**src/rtl/tmr_status_if.sv**
```systemverilog
// ---------------------------------------------------------------------------
// tmr_status_if
//   Groups the counter-observation, TIER/TSR control and status/interrupt
//   signals of the timer status unit.
//   Build option: TMR_CMP_MATCH_EN adds the compare-match signals
//   (tcmp, cmp_ie, cmp_clr, cmp_flag, cmp_irq).
//
//   Signals (direction seen from the status unit, modport slave):
//     tmr_edge        in   1-pclk pulse, counter steps on this edge
//     count_enable    in   counter enable as seen by the counter unit
//     count_load      in   counter load as seen by the counter unit
//     count_up_down   in   0 = up, 1 = down
//     tcnt            in   counter value before this edge's step
//     ovf_ie/udf_ie   in   interrupt enables
//     ovf_clr/udf_clr in   write-1-to-clear strobes
//     ovf_flag/udf_flag out sticky status
//     ovr_err         out  sticky overrun status
//     ovf_irq/udf_irq out  masked interrupt requests
//   The master modport is the driving side (counter unit / register file).
// ---------------------------------------------------------------------------
`ifndef DATA_WIDTH
`define DATA_WIDTH 8
`endif

interface tmr_status_if #(
  parameter int CNT_W = `DATA_WIDTH
);
  logic             tmr_edge;
  logic             count_enable;
  logic             count_load;
  logic             count_up_down;
  logic [CNT_W-1:0] tcnt;
  logic             ovf_ie;
  logic             udf_ie;
  logic             ovf_clr;
  logic             udf_clr;
  logic             ovf_flag;
  logic             udf_flag;
  logic             ovr_err;
  logic             ovf_irq;
  logic             udf_irq;
`ifdef TMR_CMP_MATCH_EN
  logic [CNT_W-1:0] tcmp;
  logic             cmp_ie;
  logic             cmp_clr;
  logic             cmp_flag;
  logic             cmp_irq;
`endif

  modport master (
    output tmr_edge, count_enable, count_load, count_up_down, tcnt,
    output ovf_ie, udf_ie, ovf_clr, udf_clr,
`ifdef TMR_CMP_MATCH_EN
    output tcmp, cmp_ie, cmp_clr,
    input  cmp_flag, cmp_irq,
`endif
    input  ovf_flag, udf_flag, ovr_err, ovf_irq, udf_irq
  );

  modport slave (
    input  tmr_edge, count_enable, count_load, count_up_down, tcnt,
    input  ovf_ie, udf_ie, ovf_clr, udf_clr,
`ifdef TMR_CMP_MATCH_EN
    input  tcmp, cmp_ie, cmp_clr,
    output cmp_flag, cmp_irq,
`endif
    output ovf_flag, udf_flag, ovr_err, ovf_irq, udf_irq
  );
endinterface

```
**src/rtl/tmr_status_unit.sv**
```systemverilog
// ---------------------------------------------------------------------------
// tmr_status_unit
//   Sits downstream of the counter unit. Predicts overflow/underflow wraps on
//   the same pclk edge that steps the counter, keeps sticky TSR status with
//   write-1-to-clear, tracks overrun (wrap while its flag is still set) and
//   drives masked interrupt requests.
//   Build option: TMR_CMP_MATCH_EN adds a compare-match flag/irq based on
//   the counter's next value against tcmp.
//
//   Ports:
//     pclk    in  system clock, rising edge
//     preset  in  synchronous reset, active-high, highest priority
//     bus     tmr_status_if.slave (counter observation, TIER/TSR strobes,
//             status flags and irq outputs)
// ---------------------------------------------------------------------------
`ifndef DATA_WIDTH
`define DATA_WIDTH 8
`endif

module tmr_status_unit #(
  parameter int CNT_W = `DATA_WIDTH
) (
  input logic         pclk,
  input logic         preset,
  tmr_status_if.slave bus
);

`ifdef TMR_CMP_MATCH_EN
  // Value the counter will hold after this step; wraps max+1 -> 0, 0-1 -> max.
  function automatic logic [CNT_W-1:0] next_count(input logic [CNT_W-1:0] cnt,
                                                  input logic             down);
    next_count = down ? (cnt - 1'b1) : (cnt + 1'b1);
  endfunction
`endif

  logic step;
  logic ovf_evt;
  logic udf_evt;
  logic ovf_flag_q, ovf_flag_nxt;
  logic udf_flag_q, udf_flag_nxt;
  logic ovr_err_q,  ovr_err_nxt;
  logic ovf_irq_q;
  logic udf_irq_q;

  // Event detection: a load pre-empts the step, so it can never wrap.
  always_comb begin
    step    = bus.tmr_edge & ~bus.count_load & bus.count_enable;
    ovf_evt = step & ~bus.count_up_down & (bus.tcnt == {CNT_W{1'b1}});
    udf_evt = step &  bus.count_up_down & (bus.tcnt == {CNT_W{1'b0}});
  end

  // Next-state status: set beats clear; overrun needs both clears at once.
  always_comb begin
    ovf_flag_nxt = ovf_flag_q;
    udf_flag_nxt = udf_flag_q;
    ovr_err_nxt  = ovr_err_q;

    if (ovf_evt)          ovf_flag_nxt = 1'b1;
    else if (bus.ovf_clr) ovf_flag_nxt = 1'b0;

    if (udf_evt)          udf_flag_nxt = 1'b1;
    else if (bus.udf_clr) udf_flag_nxt = 1'b0;

    // The set terms already exclude a same-cycle clear, so set and the
    // dual-clear condition can never both be true.
    if ((ovf_evt & ovf_flag_q & ~bus.ovf_clr) |
        (udf_evt & udf_flag_q & ~bus.udf_clr))
      ovr_err_nxt = 1'b1;
    else if (bus.ovf_clr & bus.udf_clr)
      ovr_err_nxt = 1'b0;
  end

  // Status register stage: irqs use next-state flags so they rise with them.
  always_ff @(posedge pclk) begin
    if (preset) begin
      ovf_flag_q <= 1'b0;
      udf_flag_q <= 1'b0;
      ovr_err_q  <= 1'b0;
      ovf_irq_q  <= 1'b0;
      udf_irq_q  <= 1'b0;
    end else begin
      ovf_flag_q <= ovf_flag_nxt;
      udf_flag_q <= udf_flag_nxt;
      ovr_err_q  <= ovr_err_nxt;
      ovf_irq_q  <= ovf_flag_nxt & bus.ovf_ie;
      udf_irq_q  <= udf_flag_nxt & bus.udf_ie;
    end
  end

  assign bus.ovf_flag = ovf_flag_q;
  assign bus.udf_flag = udf_flag_q;
  assign bus.ovr_err  = ovr_err_q;
  assign bus.ovf_irq  = ovf_irq_q;
  assign bus.udf_irq  = udf_irq_q;

`ifdef TMR_CMP_MATCH_EN
  logic cmp_evt;
  logic cmp_flag_q, cmp_flag_nxt;
  logic cmp_irq_q;

  always_comb begin
    cmp_evt      = step & (next_count(bus.tcnt, bus.count_up_down) == bus.tcmp);
    cmp_flag_nxt = cmp_flag_q;
    if (cmp_evt)          cmp_flag_nxt = 1'b1;
    else if (bus.cmp_clr) cmp_flag_nxt = 1'b0;
  end

  // Compare status register stage.
  always_ff @(posedge pclk) begin
    if (preset) begin
      cmp_flag_q <= 1'b0;
      cmp_irq_q  <= 1'b0;
    end else begin
      cmp_flag_q <= cmp_flag_nxt;
      cmp_irq_q  <= cmp_flag_nxt & bus.cmp_ie;
    end
  end

  assign bus.cmp_flag = cmp_flag_q;
  assign bus.cmp_irq  = cmp_irq_q;
`endif

endmodule

```
**src/flat_wrapper.sv**
```systemverilog
// flat-port wrapper written by rule: the top's interface ports become plain ports
module tmr_status_unit_flat 
#(
  parameter int CNT_W = `DATA_WIDTH
)
  (pclk, preset, bus_tmr_edge, bus_count_enable, bus_count_load, bus_count_up_down, bus_tcnt, bus_ovf_ie, bus_udf_ie, bus_ovf_clr, bus_udf_clr, bus_ovf_flag, bus_udf_flag, bus_ovr_err, bus_ovf_irq, bus_udf_irq);
  tmr_status_if #(.CNT_W(CNT_W)) bus_i ();
  input logic pclk;
  input logic preset;
  input wire logic [$bits(bus_i.tmr_edge)-1:0] bus_tmr_edge;
  input wire logic [$bits(bus_i.count_enable)-1:0] bus_count_enable;
  input wire logic [$bits(bus_i.count_load)-1:0] bus_count_load;
  input wire logic [$bits(bus_i.count_up_down)-1:0] bus_count_up_down;
  input wire logic [$bits(bus_i.tcnt)-1:0] bus_tcnt;
  input wire logic [$bits(bus_i.ovf_ie)-1:0] bus_ovf_ie;
  input wire logic [$bits(bus_i.udf_ie)-1:0] bus_udf_ie;
  input wire logic [$bits(bus_i.ovf_clr)-1:0] bus_ovf_clr;
  input wire logic [$bits(bus_i.udf_clr)-1:0] bus_udf_clr;
  output wire logic [$bits(bus_i.ovf_flag)-1:0] bus_ovf_flag;
  output wire logic [$bits(bus_i.udf_flag)-1:0] bus_udf_flag;
  output wire logic [$bits(bus_i.ovr_err)-1:0] bus_ovr_err;
  output wire logic [$bits(bus_i.ovf_irq)-1:0] bus_ovf_irq;
  output wire logic [$bits(bus_i.udf_irq)-1:0] bus_udf_irq;
  assign bus_i.tmr_edge = bus_tmr_edge;
  assign bus_i.count_enable = bus_count_enable;
  assign bus_i.count_load = bus_count_load;
  assign bus_i.count_up_down = bus_count_up_down;
  assign bus_i.tcnt = bus_tcnt;
  assign bus_i.ovf_ie = bus_ovf_ie;
  assign bus_i.udf_ie = bus_udf_ie;
  assign bus_i.ovf_clr = bus_ovf_clr;
  assign bus_i.udf_clr = bus_udf_clr;
  assign bus_ovf_flag = bus_i.ovf_flag;
  assign bus_udf_flag = bus_i.udf_flag;
  assign bus_ovr_err = bus_i.ovr_err;
  assign bus_ovf_irq = bus_i.ovf_irq;
  assign bus_udf_irq = bus_i.udf_irq;
  tmr_status_unit #(.CNT_W(CNT_W)) u_core (.pclk(pclk), .preset(preset), .bus(bus_i));
endmodule
```
**config.mk**
```make
export PLATFORM = asap7
export DESIGN_NAME = tmr_status_unit_flat
export DESIGN_NICKNAME = d
export VERILOG_FILES = /design/src/rtl/tmr_status_if.sv /design/src/rtl/tmr_status_unit.sv /design/src/flat_wrapper.sv
export SDC_FILE = /design/constraint.sdc
export NUM_CORES = 1
export LEC_CHECK = 0
export BUFFER_PORTS_ARGS = -buffer_cell BUFx2_ASAP7_75t_R
export CELL_PAD_IN_SITES_DETAIL_PLACEMENT = 1
export CELL_PAD_IN_SITES_GLOBAL_PLACEMENT = 1
export CORE_AREA = 1.5 1.5 5.6 5.8
export CORNER = TC
export CTS_CLUSTER_SIZE = 10
export DETAILED_ROUTE_END_ITERATION = 6
export DIE_AREA = 0 0 7.1 7.3
export GPL_ROUTABILITY_DRIVEN = 0
export MAX_ROUTING_LAYER = M5
export PLACE_DENSITY_LB_ADDON = 0.15
export SYNTH_ARGS = -nofsm -noshare
export SYNTH_HDL_FRONTEND = slang
export SYNTH_SLANG_ARGS = --single-unit
```
**constraint.sdc**
```tcl
# times in ps, capacitances in fF
create_clock -name pclk -period 200 [get_ports pclk]
set_clock_uncertainty 5 [all_clocks]
set_input_delay 20 -clock pclk [delete_from_list [all_inputs] [get_ports pclk]]
set_output_delay 20 -clock pclk [all_outputs]
set_load 3 [all_outputs]
```
# == Yosys cells after proc, flatten, opt, wreduce, memory -nomap -nowiden ==
# Index checks and enable logic that the tools add are counted.
# totals
mem_count,0
romBits,0
ram_bits,0
register_bits,5
latch_bits,0
# classes
div,0
n_reduce_logical,2
n_bitwise,18
addsub,0
muxes,6
multipliers,0
order_cmp,0
n_shift,0
n_eq_ne,1
# ops
op,count
$and 1x1->1,13
$eq 8x8->1 const B,1
$logic_not 8->1,1
$mux 1,6
$not 1->1,4
$reduce_bool 2->1,1
$or 1x1->1,1

# == Longest topological paths before layout ==
# Gate-level depths: netlist (run 1).
# depth
ltp_word,9
mapped_depth,4
mapped_depth_nobuf,4

# == Least setup slack after synthesis (run 1) ==
# Ideal clock, no wire load.
# synth_path
kind,reg-to-reg
startpoint,reg u_core.ovf_flag_q (netlist: u_core.bus.ovf_flag)
endpoint,reg u_core.ovr_err_q (netlist: u_core.bus.ovr_err)
n_path_buf,0
path_slack_ps,24.6
t_required_ps,174.6
arrival_time_ps,150.0
path_stages_with_launch,5
cell_sequence,DFFHQNx1 -> NOR2x1 -> AND5x1 -> AO21x1 -> AO32x1
# synth_via
elab_chain_cells,4
word_cells_on_any_way,5
# synth_lines
element,line_no,rtl
from (decl),tmr_status_unit.sv:39,"logic ovf_flag_q, ovf_flag_nxt;"
from (signal assigned),tmr_status_unit.sv:82,ovf_flag_q <= ovf_flag_nxt;
$and 1x1->1 (*) (2 in a row),tmr_status_unit.sv:66,if ((ovf_evt & ovf_flag_q & ~bus.ovf_clr) |
$or 1x1->1 (*),tmr_status_unit.sv:66,
$mux 1 / $reduce_bool 2->1 (equally long branches),n/a,
to (signal assigned),tmr_status_unit.sv:84,ovr_err_q <= ovr_err_nxt;
to (decl),tmr_status_unit.sv:41,"logic ovr_err_q, ovr_err_nxt;"
# Mark *: on every way between the ends. The rest lies on a longest branch, timed or not.
# A chain may end at the register's enable or synchronous reset.

# == Worst setup path in the final report (run 1) ==
# Same ends and word-level chain as after synthesis.

==> insert_results.sql, run 1 <==
INSERT INTO impl_metrics (metric_group, metric, value, unit) VALUES
('run_status', 'outcome', 'finished, final reports clean', ''),
('critical_path', 'cp-start-kind', 'register', ''),
('logic_synthesis', 'synth_top_cells_by_area', 'DFFHQNx1, INVx1, AND5x1', ''),
('placed_design', 'placement.setup.worst_slack', '7.28', 'ps'),
('routing', 'route.final.wire_length', '114', 'um'),
('pwr', 'power_density', '10800', 'nW/um2'),
('logic_synthesis', 'synthDominantCellAreaShare', '37.6', '%'),
('routing', 'via_per_inst', '4.48', ''),
('floorplan', 'fp-row-count', '15', ''),
('sta', 'min_period_over_period', '87.5', '%'),
('logic_synthesis', 'synth-warning-count', '1', ''),
('critical_path', 'critPathKind', 'reg2reg', ''),
('global_route', 'globalRoute.totalOverflow', '0', ''),
('critical_path', 'slowest_delay', '54', 'ps'),
('global_route', 'grt_pass1_wl', '183', 'um'),
('finish', 'area_taken_by_multi_input_logic_gates', '1.94', 'um2'),
('placed_design', 'buffer_ports.inserted', '22', ''),
('routing', 'drt_first_iter_violations', '18', ''),
('global_route', 'grt_pass1_vias', '454', ''),
('logic_synthesis', 'synth_seq_cells', '5', ''),
('logic_synthesis', 'post_synthesis_cell_area', '3.88', 'um2'),
('floorplan', 'start_util', '23.6', '%'),
('cts', 'clk_latency', '36', 'ps'),
('logic_synthesis', 'synthCells', '35', ''),
('sta', 'worstMarginPinSlew', '29.5', 'ps'),
('finish', 'drive_above_1_share', '52.5', '%'),
('critical_path', 'end_kind', 'register', ''),
('cts', 'cts-resized-gates', '0', ''),
('cts', 'cts_tree', 'built', ''),
('global_route', 'grt.total_usage', '4.02', '%'),
('routing', 'm4_wirelength', '8', 'um'),
('cts', 'post_cts_hold_buffers', '0', ''),
('logic_synthesis', 'mappedNetlistNets', '53', ''),
('placed_design', 'placed_cell_area', '6.36', 'um2'),
('cts', 'cts-buffers-inserted', '3', ''),
('finish', 'n_fill_cell', '126', ''),
('worst_hold_path', 'worstHoldPathType', 'in2reg', ''),
('pwr', 'peakVddDrop', '0.00223', 'V'),
('finish', 'layout_common_cells', 'BUFx2, INVx1, DFFHQNx1, NOR2x1, AND5x1', ''),
('sta', 'finalCriticalPeriod', '175', 'ps'),
('cts', 'cts.path.max_buffers', '2', ''),
('logic_synthesis', 'synth_area_per_cell', '0.111', 'um2'),
('sta', 'slew_viols_final', '0', ''),
('pwr', 'leakagePower', '5.41', 'nW'),
('finish', 'regArea', '1.46', 'um2'),
('routing', 'ant_nets', '0', ''),
('cts', 'clkSlewWorstSetupHoldPaths', '12', 'ps'),
('routing', 'm2_length', '35', 'um'),
('finish', 'finalNetCount', '80', ''),
('critical_path', 'worst_ep_arrival_time', '195', 'ps'),
('floorplan', 'floorplan.die.width', '7.10', 'um'),
('finish', 'layout.cells.non_filler', '91', ''),
('logic_synthesis', 'synth_top_cell_by_area', 'DFFHQNx1', ''),
('sta', 'post-route-worst-setup-slack', '25.0', 'ps'),
('sta', 'worst_slew_margin_rel', '90.8', '%'),
('routing', 'wl_m3', '49', 'um'),
('placed_design', 'dp_hpwl', '108', 'um'),
('sta', 'totalNegativeSetupSlack', '0', 'ps'),
('cts', 'htreeDepth', '1', ''),
('critical_path', 'worst_path_max_delay_cell', 'DFFHQNx1', ''),
('finish', 'final_area', '6.65', 'um2'),
('critical_path', 'crit_path_max_fanout', '3', ''),
('floorplan', 'dieArea', '51.8', 'um2'),
('sta', 'achievable-frequency', '5710', 'MHz'),
('finish', 'n_antenna_cell', '0', ''),
('pwr', 'total_power', '72.1', 'uW'),
('sta', 'grt_setup_unrepaired', 'no', ''),
('routing', 'firstDrtPassIters', '2', ''),
('critical_path', 'cells_traversed_along_the_worst_timing_path', 'NOR2x1 -> AND5x1 -> AO21x1 -> AO32x1', ''),
('routing', 'via_count', '408', ''),
('critical_path', 'cp.required', '220', 'ps');
cell families after synthesis:
family / synth area share [%]
simple gates: 30.5
buf+inv: 12.4
compound gates: 19.5
flops: 37.6
per-stage QoR:
stage / utilization (%) / hold slack [ps]
2_1_floorplan: - / 26.7
3_3_place_gp: 38.8 / 46.9
3_5_place_dp: 38.8 / 46.7
4_1_cts: 40.5 / 6.87
5_1_grt: 40.5 / 7.80
6_report: 40.5 / 7.70
layout make-up:
type,instances,share of cell area (%)
Inverter,11,7.24
Timing Repair Buffer,22,24.1
Sequential cell,5,21.9
Tap cell,30,13.2
Multi-Input combinational cell,19,29.2
Clock buffer,4,4.39
where the power goes:
group | leakage, nW | switching (mW) | internal, mW | total (mW)
combinational | 4.05 | 0.00438 | 0.00580 | 0.0102
clock | 0.273 | 0.0120 | 0.0200 | 0.0320
sequential | 1.09 | 0.00000234 | 0.0299 | 0.0299
total | 5.41 | 0.0164 | 0.0557 | 0.0721
sequential cells by signal, indices dropped and copies added, names as in the netlist:
register	flops
u_core.bus.ovf_flag	1
u_core.bus.ovf_irq	1
u_core.bus.ovr_err	1
u_core.bus.udf_flag	1
u_core.bus.udf_irq	1
critical path, delay by kind of cell, from the launching register on:
family	cells	cell delay [ps]
compound gates	2	43
simple gates	2	61
flops	1	54
routing by layer:
metal | vias to the layer above | track usage, %
M7 | - | -
M6 | 0 | -
M5 | 0 | 4.16
M4 | 19 | 2.03
M3 | 28 | 5.36
M2 | 189 | 4.13
M1 | 172 | -
final timing paths:
path,from,to,depth (start not counted),slack [ps]
min,preset,u_core.bus.ovr_err,3,8
max reg2reg,u_core.bus.ovf_flag,u_core.bus.ovr_err,4,25
min reg2reg,u_core.bus.udf_flag,u_core.bus.udf_flag,2,77
max,u_core.bus.ovf_flag,u_core.bus.ovr_err,4,25
synth_stat cells, drive strengths merged:
cell type  number
AND5            3
NOR2            3
AND2            2
AO21            1
DFFHQN          5
AOI21           1
AO32            1
OA21            2
AND4            2
AND3            1
OR4             1
INV            11
OA211           2
(Power assumes the default switching activity.)
==> run 2, diff against run 1 <==
--- a/config.mk
+++ b/config.mk
@@ -5,14 +5,15 @@
 export SDC_FILE = /design/constraint.sdc
 export NUM_CORES = 1
 export LEC_CHECK = 0
+export ABC_AREA = 1
 export BUFFER_PORTS_ARGS = -buffer_cell BUFx2_ASAP7_75t_R
 export CELL_PAD_IN_SITES_DETAIL_PLACEMENT = 1
 export CELL_PAD_IN_SITES_GLOBAL_PLACEMENT = 1
-export CORE_AREA = 1.5 1.5 5.6 5.8
+export CORE_MARGIN = 1.5
+export CORE_UTILIZATION = 31
 export CORNER = TC
 export CTS_CLUSTER_SIZE = 10
 export DETAILED_ROUTE_END_ITERATION = 6
-export DIE_AREA = 0 0 7.1 7.3
 export GPL_ROUTABILITY_DRIVEN = 0
 export MAX_ROUTING_LAYER = M5
 export PLACE_DENSITY_LB_ADDON = 0.15
==> run 2 against run 1 <==
Compared with the run above: sequential power about the same; clock power about the same; first-iteration DRC count decreased by 94%; largest power group unchanged; sequential share of layout area decreased by 3.6 points; non-clock buffer count unchanged; fmax increased by 15%; synthesized area increased by 37%.
==> insert_results.sql, run 2 <==
INSERT INTO impl_metrics (metric_group, metric, value, unit) VALUES
('run_status', 'outcome', 'finished, final reports clean', ''),
('cts', 'cts-buffers-inserted', '3', ''),
('pwr', 'seqPwrFrac', '39.4', '%'),
('finish', 'area.growth.synth_to_final', '49.6', '%'),
('logic_synthesis', 'synth_top_cell_by_area', 'DFFHQNx1', ''),
('cts', 'clk_root_buffer_cell', 'BUFx2', ''),
('cts', 'cts.path.max_buffers', '2', ''),
('global_route', 'grt_pass1_wl', '185', 'um'),
('pwr', 'comb_power_share', '18.0', '%'),
('sta', 'grt_setup_unrepaired', 'no', ''),
('finish', 'layout_common_cells', 'BUFx2, INVx1, NOR2x1, DFFHQNx1', ''),
('pwr', 'power_density', '9530', 'nW/um2'),
('routing', 'post_drt_wl_per_cell', '1.15', 'um'),
('pwr', 'peakVddDrop', '0.00179', 'V'),
('cts', 'htreeDepth', '1', ''),
('finish', 'finalNetCount', '86', ''),
('logic_synthesis', 'synth_area_per_cell', '0.127', 'um2'),
('floorplan', 'ioPinCount', '23', ''),
('logic_synthesis', 'synth_cell_type_count', '14', ''),
('logic_synthesis', 'sequential_area_share_after_synthesis', '27.4', '%'),
('logic_synthesis', 'dominantRegCellSynth', 'DFFHQNx1', ''),
('critical_path', 'critPathKind', 'reg2out', ''),
('routing', 'post-route-drc-count', '0', ''),
('cts', 'post_cts_hold_buffers', '0', ''),
('critical_path', 'end_kind', 'output pin', ''),
('floorplan', 'core_region_area', '15.5', 'um2'),
('placed_design', 'buffer_ports.inserted', '22', ''),
('finish', 'final_area', '7.96', 'um2'),
('routing', 'drt_first_iter_violations', '1', ''),
('routing', 'firstDrtPassIters', '2', ''),
('finish', 'drive_above_1_share', '55.2', '%'),
('sta', 'report.final.hold_viol_count', '0', ''),
('sta', 'totalNegativeSetupSlack', '0', 'ps'),
('global_route', 'largest_net_degree_at_the_start_of_global_routing', '6', ''),
('floorplan', 'start_util', '34.3', '%'),
('sta', 'slew_viols_final', '0', ''),
('sta', 'worst_slew_margin_rel', '87.3', '%'),
('finish', 'area_taken_by_multi_input_logic_gates', '3.38', 'um2'),
('cts', 'cts-resized-gates', '0', ''),
('floorplan', 'floorplan.die.width', '7.14', 'um'),
('global_route', 'grt.total_usage', '4.13', '%'),
('sta', 'achievable-frequency', '6560', 'MHz'),
('critical_path', 'cp.required', '175', 'ps'),
('finish', 'n_antenna_cell', '0', ''),
('sta', 'finalCriticalPeriod', '152', 'ps'),
('logic_synthesis', 'mappedNetlistNets', '60', ''),
('global_route', 'globalRoute.totalOverflow', '0', ''),
('floorplan', 'fp.dieH', '7.14', 'um'),
('global_route', 'grt_pass1_vias', '476', ''),
('worst_hold_path', 'worstHoldPathType', 'in2reg', ''),
('critical_path', 'cp-start-kind', 'register', ''),
('finish', 'n_fill_cell', '127', ''),
('logic_synthesis', 'count_leader_synth', 'INVx1', ''),
('finish', 'regArea', '1.46', 'um2'),
('routing', 'via_per_inst', '4.33', ''),
('logic_synthesis', 'synth-warning-count', '1', ''),
('critical_path', 'timing.rr.start', 'u_core.bus.udf_flag', ''),
('sta', 'setup-violations-final', '0', ''),
('finish', 'layout.cells.most_common', 'BUFx2', ''),
('cts', 'clock-sinks', '5', ''),
('pwr', 'power.switching_fraction', '25.6', '%'),
('critical_path', 'timing.critical_path.from', 'u_core.bus.ovr_err', ''),
('routing', 'via_count', '411', ''),
('placed_design', 'placed_cell_area', '7.67', 'um2'),
('cts', 'postCtsSetupBuffers', '0', ''),
('critical_path', 'crit_path_max_fanout', '2', ''),
('floorplan', 'fp-row-count', '14', ''),
('routing', 'ant_nets', '0', ''),
('pwr', 'leakagePower', '6.16', 'nW'),
('cts', 'clkSlewWorstSetupHoldPaths', '13', 'ps'),
('worst_hold_path', 'timing.hold.worst.start', 'bus_ovf_ie', ''),
('pwr', 'net_switching_power', '19.5', 'uW'),
('placed_design', 'dp_hpwl', '102', 'um'),
('sta', 'worstMarginPinSlew', '40.7', 'ps'),
('floorplan', 'dieArea', '51.0', 'um2'),
('logic_synthesis', 'synth_seq_cells', '5', ''),
('logic_synthesis', 'synthDominantCellAreaShare', '27.4', '%'),
('pwr', 'clock_power_share', '42.6', '%'),
('sta', 'min_period_over_period', '76.2', '%'),
('logic_synthesis', 'synthCells', '42', ''),
('run', 'max_cap_viol_count', '0', ''),
('logic_synthesis', 'post_synthesis_cell_area', '5.32', 'um2'),
('pwr', 'internal_power', '56.4', 'uW'),
('logic_synthesis', 'yosys-top-cells-count', 'INVx1, NOR2x1, DFFHQNx1', ''),
('cts', 'cts_tree', 'built', ''),
('cts', 'clk_latency', '36', 'ps'),
('critical_path', 'worst_ep_arrival_time', '127', 'ps'),
('logic_synthesis', 'synth_top_cells_by_area', 'DFFHQNx1, NOR2x1, NOR2x2', ''),
('routing', 'route.final.wire_length', '109', 'um'),
('logic_synthesis', 'synthArstFlopShare', '0', '%');
-- run 2: final timing paths --
check                             to  slack (ps)  cells after the start
setup / recovery         bus_ovr_err          48                      2
hold reg to reg   u_core.bus.ovr_err          65                      3
setup reg to reg  u_core.bus.udf_irq          66                      3
hold / removal    u_core.bus.ovf_irq           2                      3
-- run 2: critical path: stages, from the launching register on --
cell and delay [ps]:
DFFHQNx1 55, INVx1 12, BUFx2 24
-- run 2: stage by stage --
stage	hold slack, ps	worst slack [ps]	util (%)	instances	total power, mW
floorplan	23.5	65.1	-	42	0.0365
global placement	41.4	53.1	49.4	91	0.0443
detailed placement	42.4	52.2	49.4	91	0.0444
CTS	1.60	45.9	51.3	95	0.0765
global route	1.80	40.8	51.3	95	0.0784
finish	2.23	47.5	51.3	95	0.0759
-- run 2: cells by family (layout without fill, tap and decap cells) --
logic type / Yosys count / after routing / share of synthesized area (%)
compound gates: 4 / 4 / 8.77
flops: 5 / 5 / 27.4
simple gates: 23 / 23 / 54.8
buf+inv: 10 / 35 / 9.04
-- run 2: cell type report --
type	instances	share of cell area [%]
Timing Repair Buffer	22	20.1
Tap cell	28	10.3
Sequential cell	5	18.3
Multi-Input combinational cell	27	42.5
Clock buffer	4	3.66
Inverter	9	5.13
-- run 2: power by group through the flow --
stage / registers [mW] / logic (mW) / clock network [mW]
after floorplan: 0.0307 / 0.00585 / 0
after global placement: 0.0307 / 0.0136 / 0
after detailed placement: 0.0307 / 0.0137 / 0
after CTS: 0.0299 / 0.0138 / 0.0328
after global routing: 0.0299 / 0.0143 / 0.0342
final: 0.0299 / 0.0136 / 0.0323
-- run 2: routing by layer --
metal	track usage [%]	routed length [um]	part of all wire (%)
M2	5.51	40	37
M3	4.82	39	36
M4	2.31	14	13
M5	3.44	14	13
M6	-	0	0
M7	-	0	0
==> run 3, diff against run 2 <==
--- a/config.mk
+++ b/config.mk
@@ -10,7 +10,7 @@
 export CELL_PAD_IN_SITES_DETAIL_PLACEMENT = 1
 export CELL_PAD_IN_SITES_GLOBAL_PLACEMENT = 1
 export CORE_MARGIN = 1.5
-export CORE_UTILIZATION = 31
+export CORE_UTILIZATION = 28
 export CORNER = TC
 export CTS_CLUSTER_SIZE = 10
 export DETAILED_ROUTE_END_ITERATION = 6
==> constraint.sdc (replaced) <==
# times in ps, capacitances in fF
create_clock -name pclk -period 135 [get_ports pclk]
set_clock_uncertainty 5 [all_clocks]
set_input_delay 13.5 -clock pclk [delete_from_list [all_inputs] [get_ports pclk]]
set_output_delay 13.5 -clock pclk [all_outputs]
set_load 3 [all_outputs]
==> run 3 against run 2 <==
Compared with the run above: the flow now finishes with violations (negative setup slack); non-clock buffer count up 4; design area is 6.4% higher; worst hold slack improved by 0.86 ps; critical endpoint is now bus_udf_flag; largest power group unchanged; highest routed layer unchanged.
==> insert_results.sql, run 3 (synthesis results as in run 2) <==
INSERT INTO impl_metrics (metric_group, metric, value, unit) VALUES
('critical_path', 'crit_buf_inv', '2', ''),
('pwr', 'total_power', '113', 'uW'),
('critical_path', 'cp-start-kind', 'register', ''),
('sta', 'finalCriticalPeriod', '143', 'ps'),
('sta', 'worst_slew_margin_rel', '87.4', '%'),
('critical_path', 'reg2reg_to', 'u_core.bus.ovf_irq', ''),
('finish', 'n_fill_cell', '137', ''),
('sta', 'timing.hold.ws', '3.09', 'ps'),
('finish', 'regArea', '1.46', 'um2'),
('routing', 'post_drt_wl_per_cell', '1.01', 'um'),
('placed_design', 'placement.setup.worst_slack', '-4.83', 'ps'),
('worst_hold_path', 'worstHoldPathType', 'in2reg', ''),
('routing', 'dr.max_layer_used', 'M5', ''),
('routing', 'm2_length', '30', 'um'),
('sta', 'report.final.hold_viol_count', '0', ''),
('placed_design', 'placed_cell_area', '7.73', 'um2'),
('critical_path', 'timing.rr.start', 'u_core.bus.ovf_flag', ''),
('run_status', 'outcome', 'complete, but fails checks', ''),
('finish', 'area.growth.synth_to_final', '59.2', '%'),
('floorplan', 'core_region_area', '17.5', 'um2'),
('critical_path', 'cp_num_cells', '2', ''),
('placed_design', 'place_inst', '93', ''),
('routing', 'drt_first_iter_violations', '2', ''),
('routing', 'via_per_inst', '4.08', ''),
('cts', 'clock-sinks', '5', ''),
('finish', 'layout.cells.most_common', 'BUFx2', ''),
('pwr', 'leakagePower', '7.11', 'nW'),
('cts', 'cts.path.max_buffers', '2', ''),
('sta', 'min_period_over_period', '106', '%'),
('finish', 'finalNetCount', '90', ''),
('finish', 'final_area', '8.47', 'um2'),
('sta', 'worstMarginPinSlew', '40.2', 'ps'),
('global_route', 'grt_pass1_wl', '184', 'um'),
('placed_design', 'buffer_ports.inserted', '22', ''),
('routing', 'm4_wirelength', '8', 'um'),
('critical_path', 'crit_path_max_fanout', '2', ''),
('worst_hold_path', 'sink_of_the_worst_hold_path', 'u_core.bus.udf_irq', ''),
('sta', 'grt_setup_unrepaired', 'yes', ''),
('critical_path', 'reg2regPathDepth', '4', ''),
('routing', 'route.final.wire_length', '102', 'um'),
('global_route', 'largest_net_degree_at_the_start_of_global_routing', '6', ''),
('critical_path', 'cells_traversed_along_the_worst_timing_path', 'INVx1 -> BUFx3', ''),
('finish', 'drive_above_1_share', '59.2', '%'),
('critical_path', 'worst_path_max_delay_cell', 'DFFHQNx1', ''),
('routing', 'post-route-drc-count', '0', ''),
('floorplan', 'ioPinCount', '23', ''),
('floorplan', 'dieArea', '54.2', 'um2'),
('cts', 'cts-buffers-inserted', '3', ''),
('critical_path', 'end_kind', 'output pin', ''),
('cts', 'clkSlewWorstSetupHoldPaths', '12', 'ps'),
('sta', 'post-route-worst-setup-slack', '-7.67', 'ps'),
('critical_path', 'worst_ep_arrival_time', '124', 'ps'),
('routing', 'firstDrtPassIters', '2', ''),
('worst_hold_path', 'timing.hold.worst.start', 'bus_udf_ie', ''),
('cts', 'cts_tree', 'built', ''),
('critical_path', 'worst-r2r-setup-slack', '0.8', 'ps'),
('pwr', 'peakVddDrop', '0.00419', 'V'),
('routing', 'wl_m3', '46', 'um'),
('global_route', 'grt_pass1_vias', '516', ''),
('floorplan', 'fp.dieH', '7.36', 'um'),
('critical_path', 'critPathKind', 'reg2out', ''),
('run', 'max_cap_viol_count', '0', ''),
('critical_path', 'cp.required', '117', 'ps'),
('finish', 'layout.cells.non_filler', '101', ''),
('critical_path', 'slowest_delay', '55', 'ps'),
('sta', 'slew_viols_final', '0', ''),
('routing', 'via_count', '412', ''),
('floorplan', 'start_util', '30.4', '%'),
('sta', 'achievable-frequency', '7010', 'MHz'),
('finish', 'layout_common_cells', 'BUFx2, INVx1, BUFx3, NOR2x1', ''),
('sta', 'setup-violations-final', '3', ''),
('finish', 'final_core_util', '48.4', '%'),
('run_status', 'violated_checks', 'negative setup slack', ''),
('placed_design', 'dp_hpwl', '101', 'um'),
('finish', 'n_antenna_cell', '0', ''),
('floorplan', 'fp-row-count', '15', ''),
('pwr', 'power_density', '13300', 'nW/um2'),
('cts', 'htreeDepth', '1', ''),
('sta', 'totalNegativeSetupSlack', '-17.1', 'ps'),
('routing', 'ant_nets', '0', ''),
('critical_path', 'critPathTopFamily', 'flip-flops', ''),
('worst_hold_path', 'hold_path_depth', '3', ''),
('cts', 'clk_latency', '35', 'ps'),
('floorplan', 'floorplan.die.width', '7.36', 'um'),
('global_route', 'grt.total_usage', '3.66', '%'),
('cts', 'clk_root_buffer_cell', 'BUFx2', ''),
('finish', 'area_taken_by_multi_input_logic_gates', '3.44', 'um2'),
('global_route', 'globalRoute.totalOverflow', '0', '');
-- run 3: cell types whose count changed in the layout (fill, tap and decap cells not counted), sizes merged --
cell,change
BUF,+4
-- run 3: cell type report --
type	instances	area share, %
multi-input cells	27	40.6
repair buffers	26	23.6
flip-flops and latches	5	17.2
well taps	30	10.3
inverters	9	4.82
clock buffers	4	3.44
-- run 3: tightest hold or removal path: stages --
cell and delay [ps]:
BUFx2 15, INVx1 13, NOR3x2 14
-- run 3: worst max path at each step --
| stage | startpoint | end |
|---|---|---|
| floorplan | u_core.bus.udf_flag | u_core.bus.udf_irq |
| global placement | bus_tcnt[7] | u_core.bus.ovf_irq |
| detailed placement | bus_count_up_down | u_core.bus.udf_irq |
| CTS | u_core.bus.udf_flag | bus_udf_flag |
| global route | u_core.bus.udf_flag | bus_udf_flag |
| finish | u_core.bus.udf_flag | bus_udf_flag |
-- run 3: per-layer routing --
layer,vias up,global-route usage [%]
M1,183,-
M2,186,4.12
M3,27,5.36
M4,16,2.09
M5,0,2.45
M6,0,-
M7,-,-
-- run 3: what timing repair did --
action,in CTS,in global routing
setup buffers,2,0
hold buffers,2,0
hold endpoints to repair,2,0
endpoints found under the setup margin,5,10
gates resized for setup,6,0
pin swaps,0,2
-- run 3: report_power, final --
group | internal [mW] | total [mW] | switching, mW | leakage (nW)
logic | 0.0104 | 0.0213 | 0.0109 | 5.74
registers | 0.0443 | 0.0443 | 0.00000303 | 1.09
clock network | 0.0296 | 0.0472 | 0.0176 | 0.273
total | 0.0843 | 0.113 | 0.0285 | 7.11
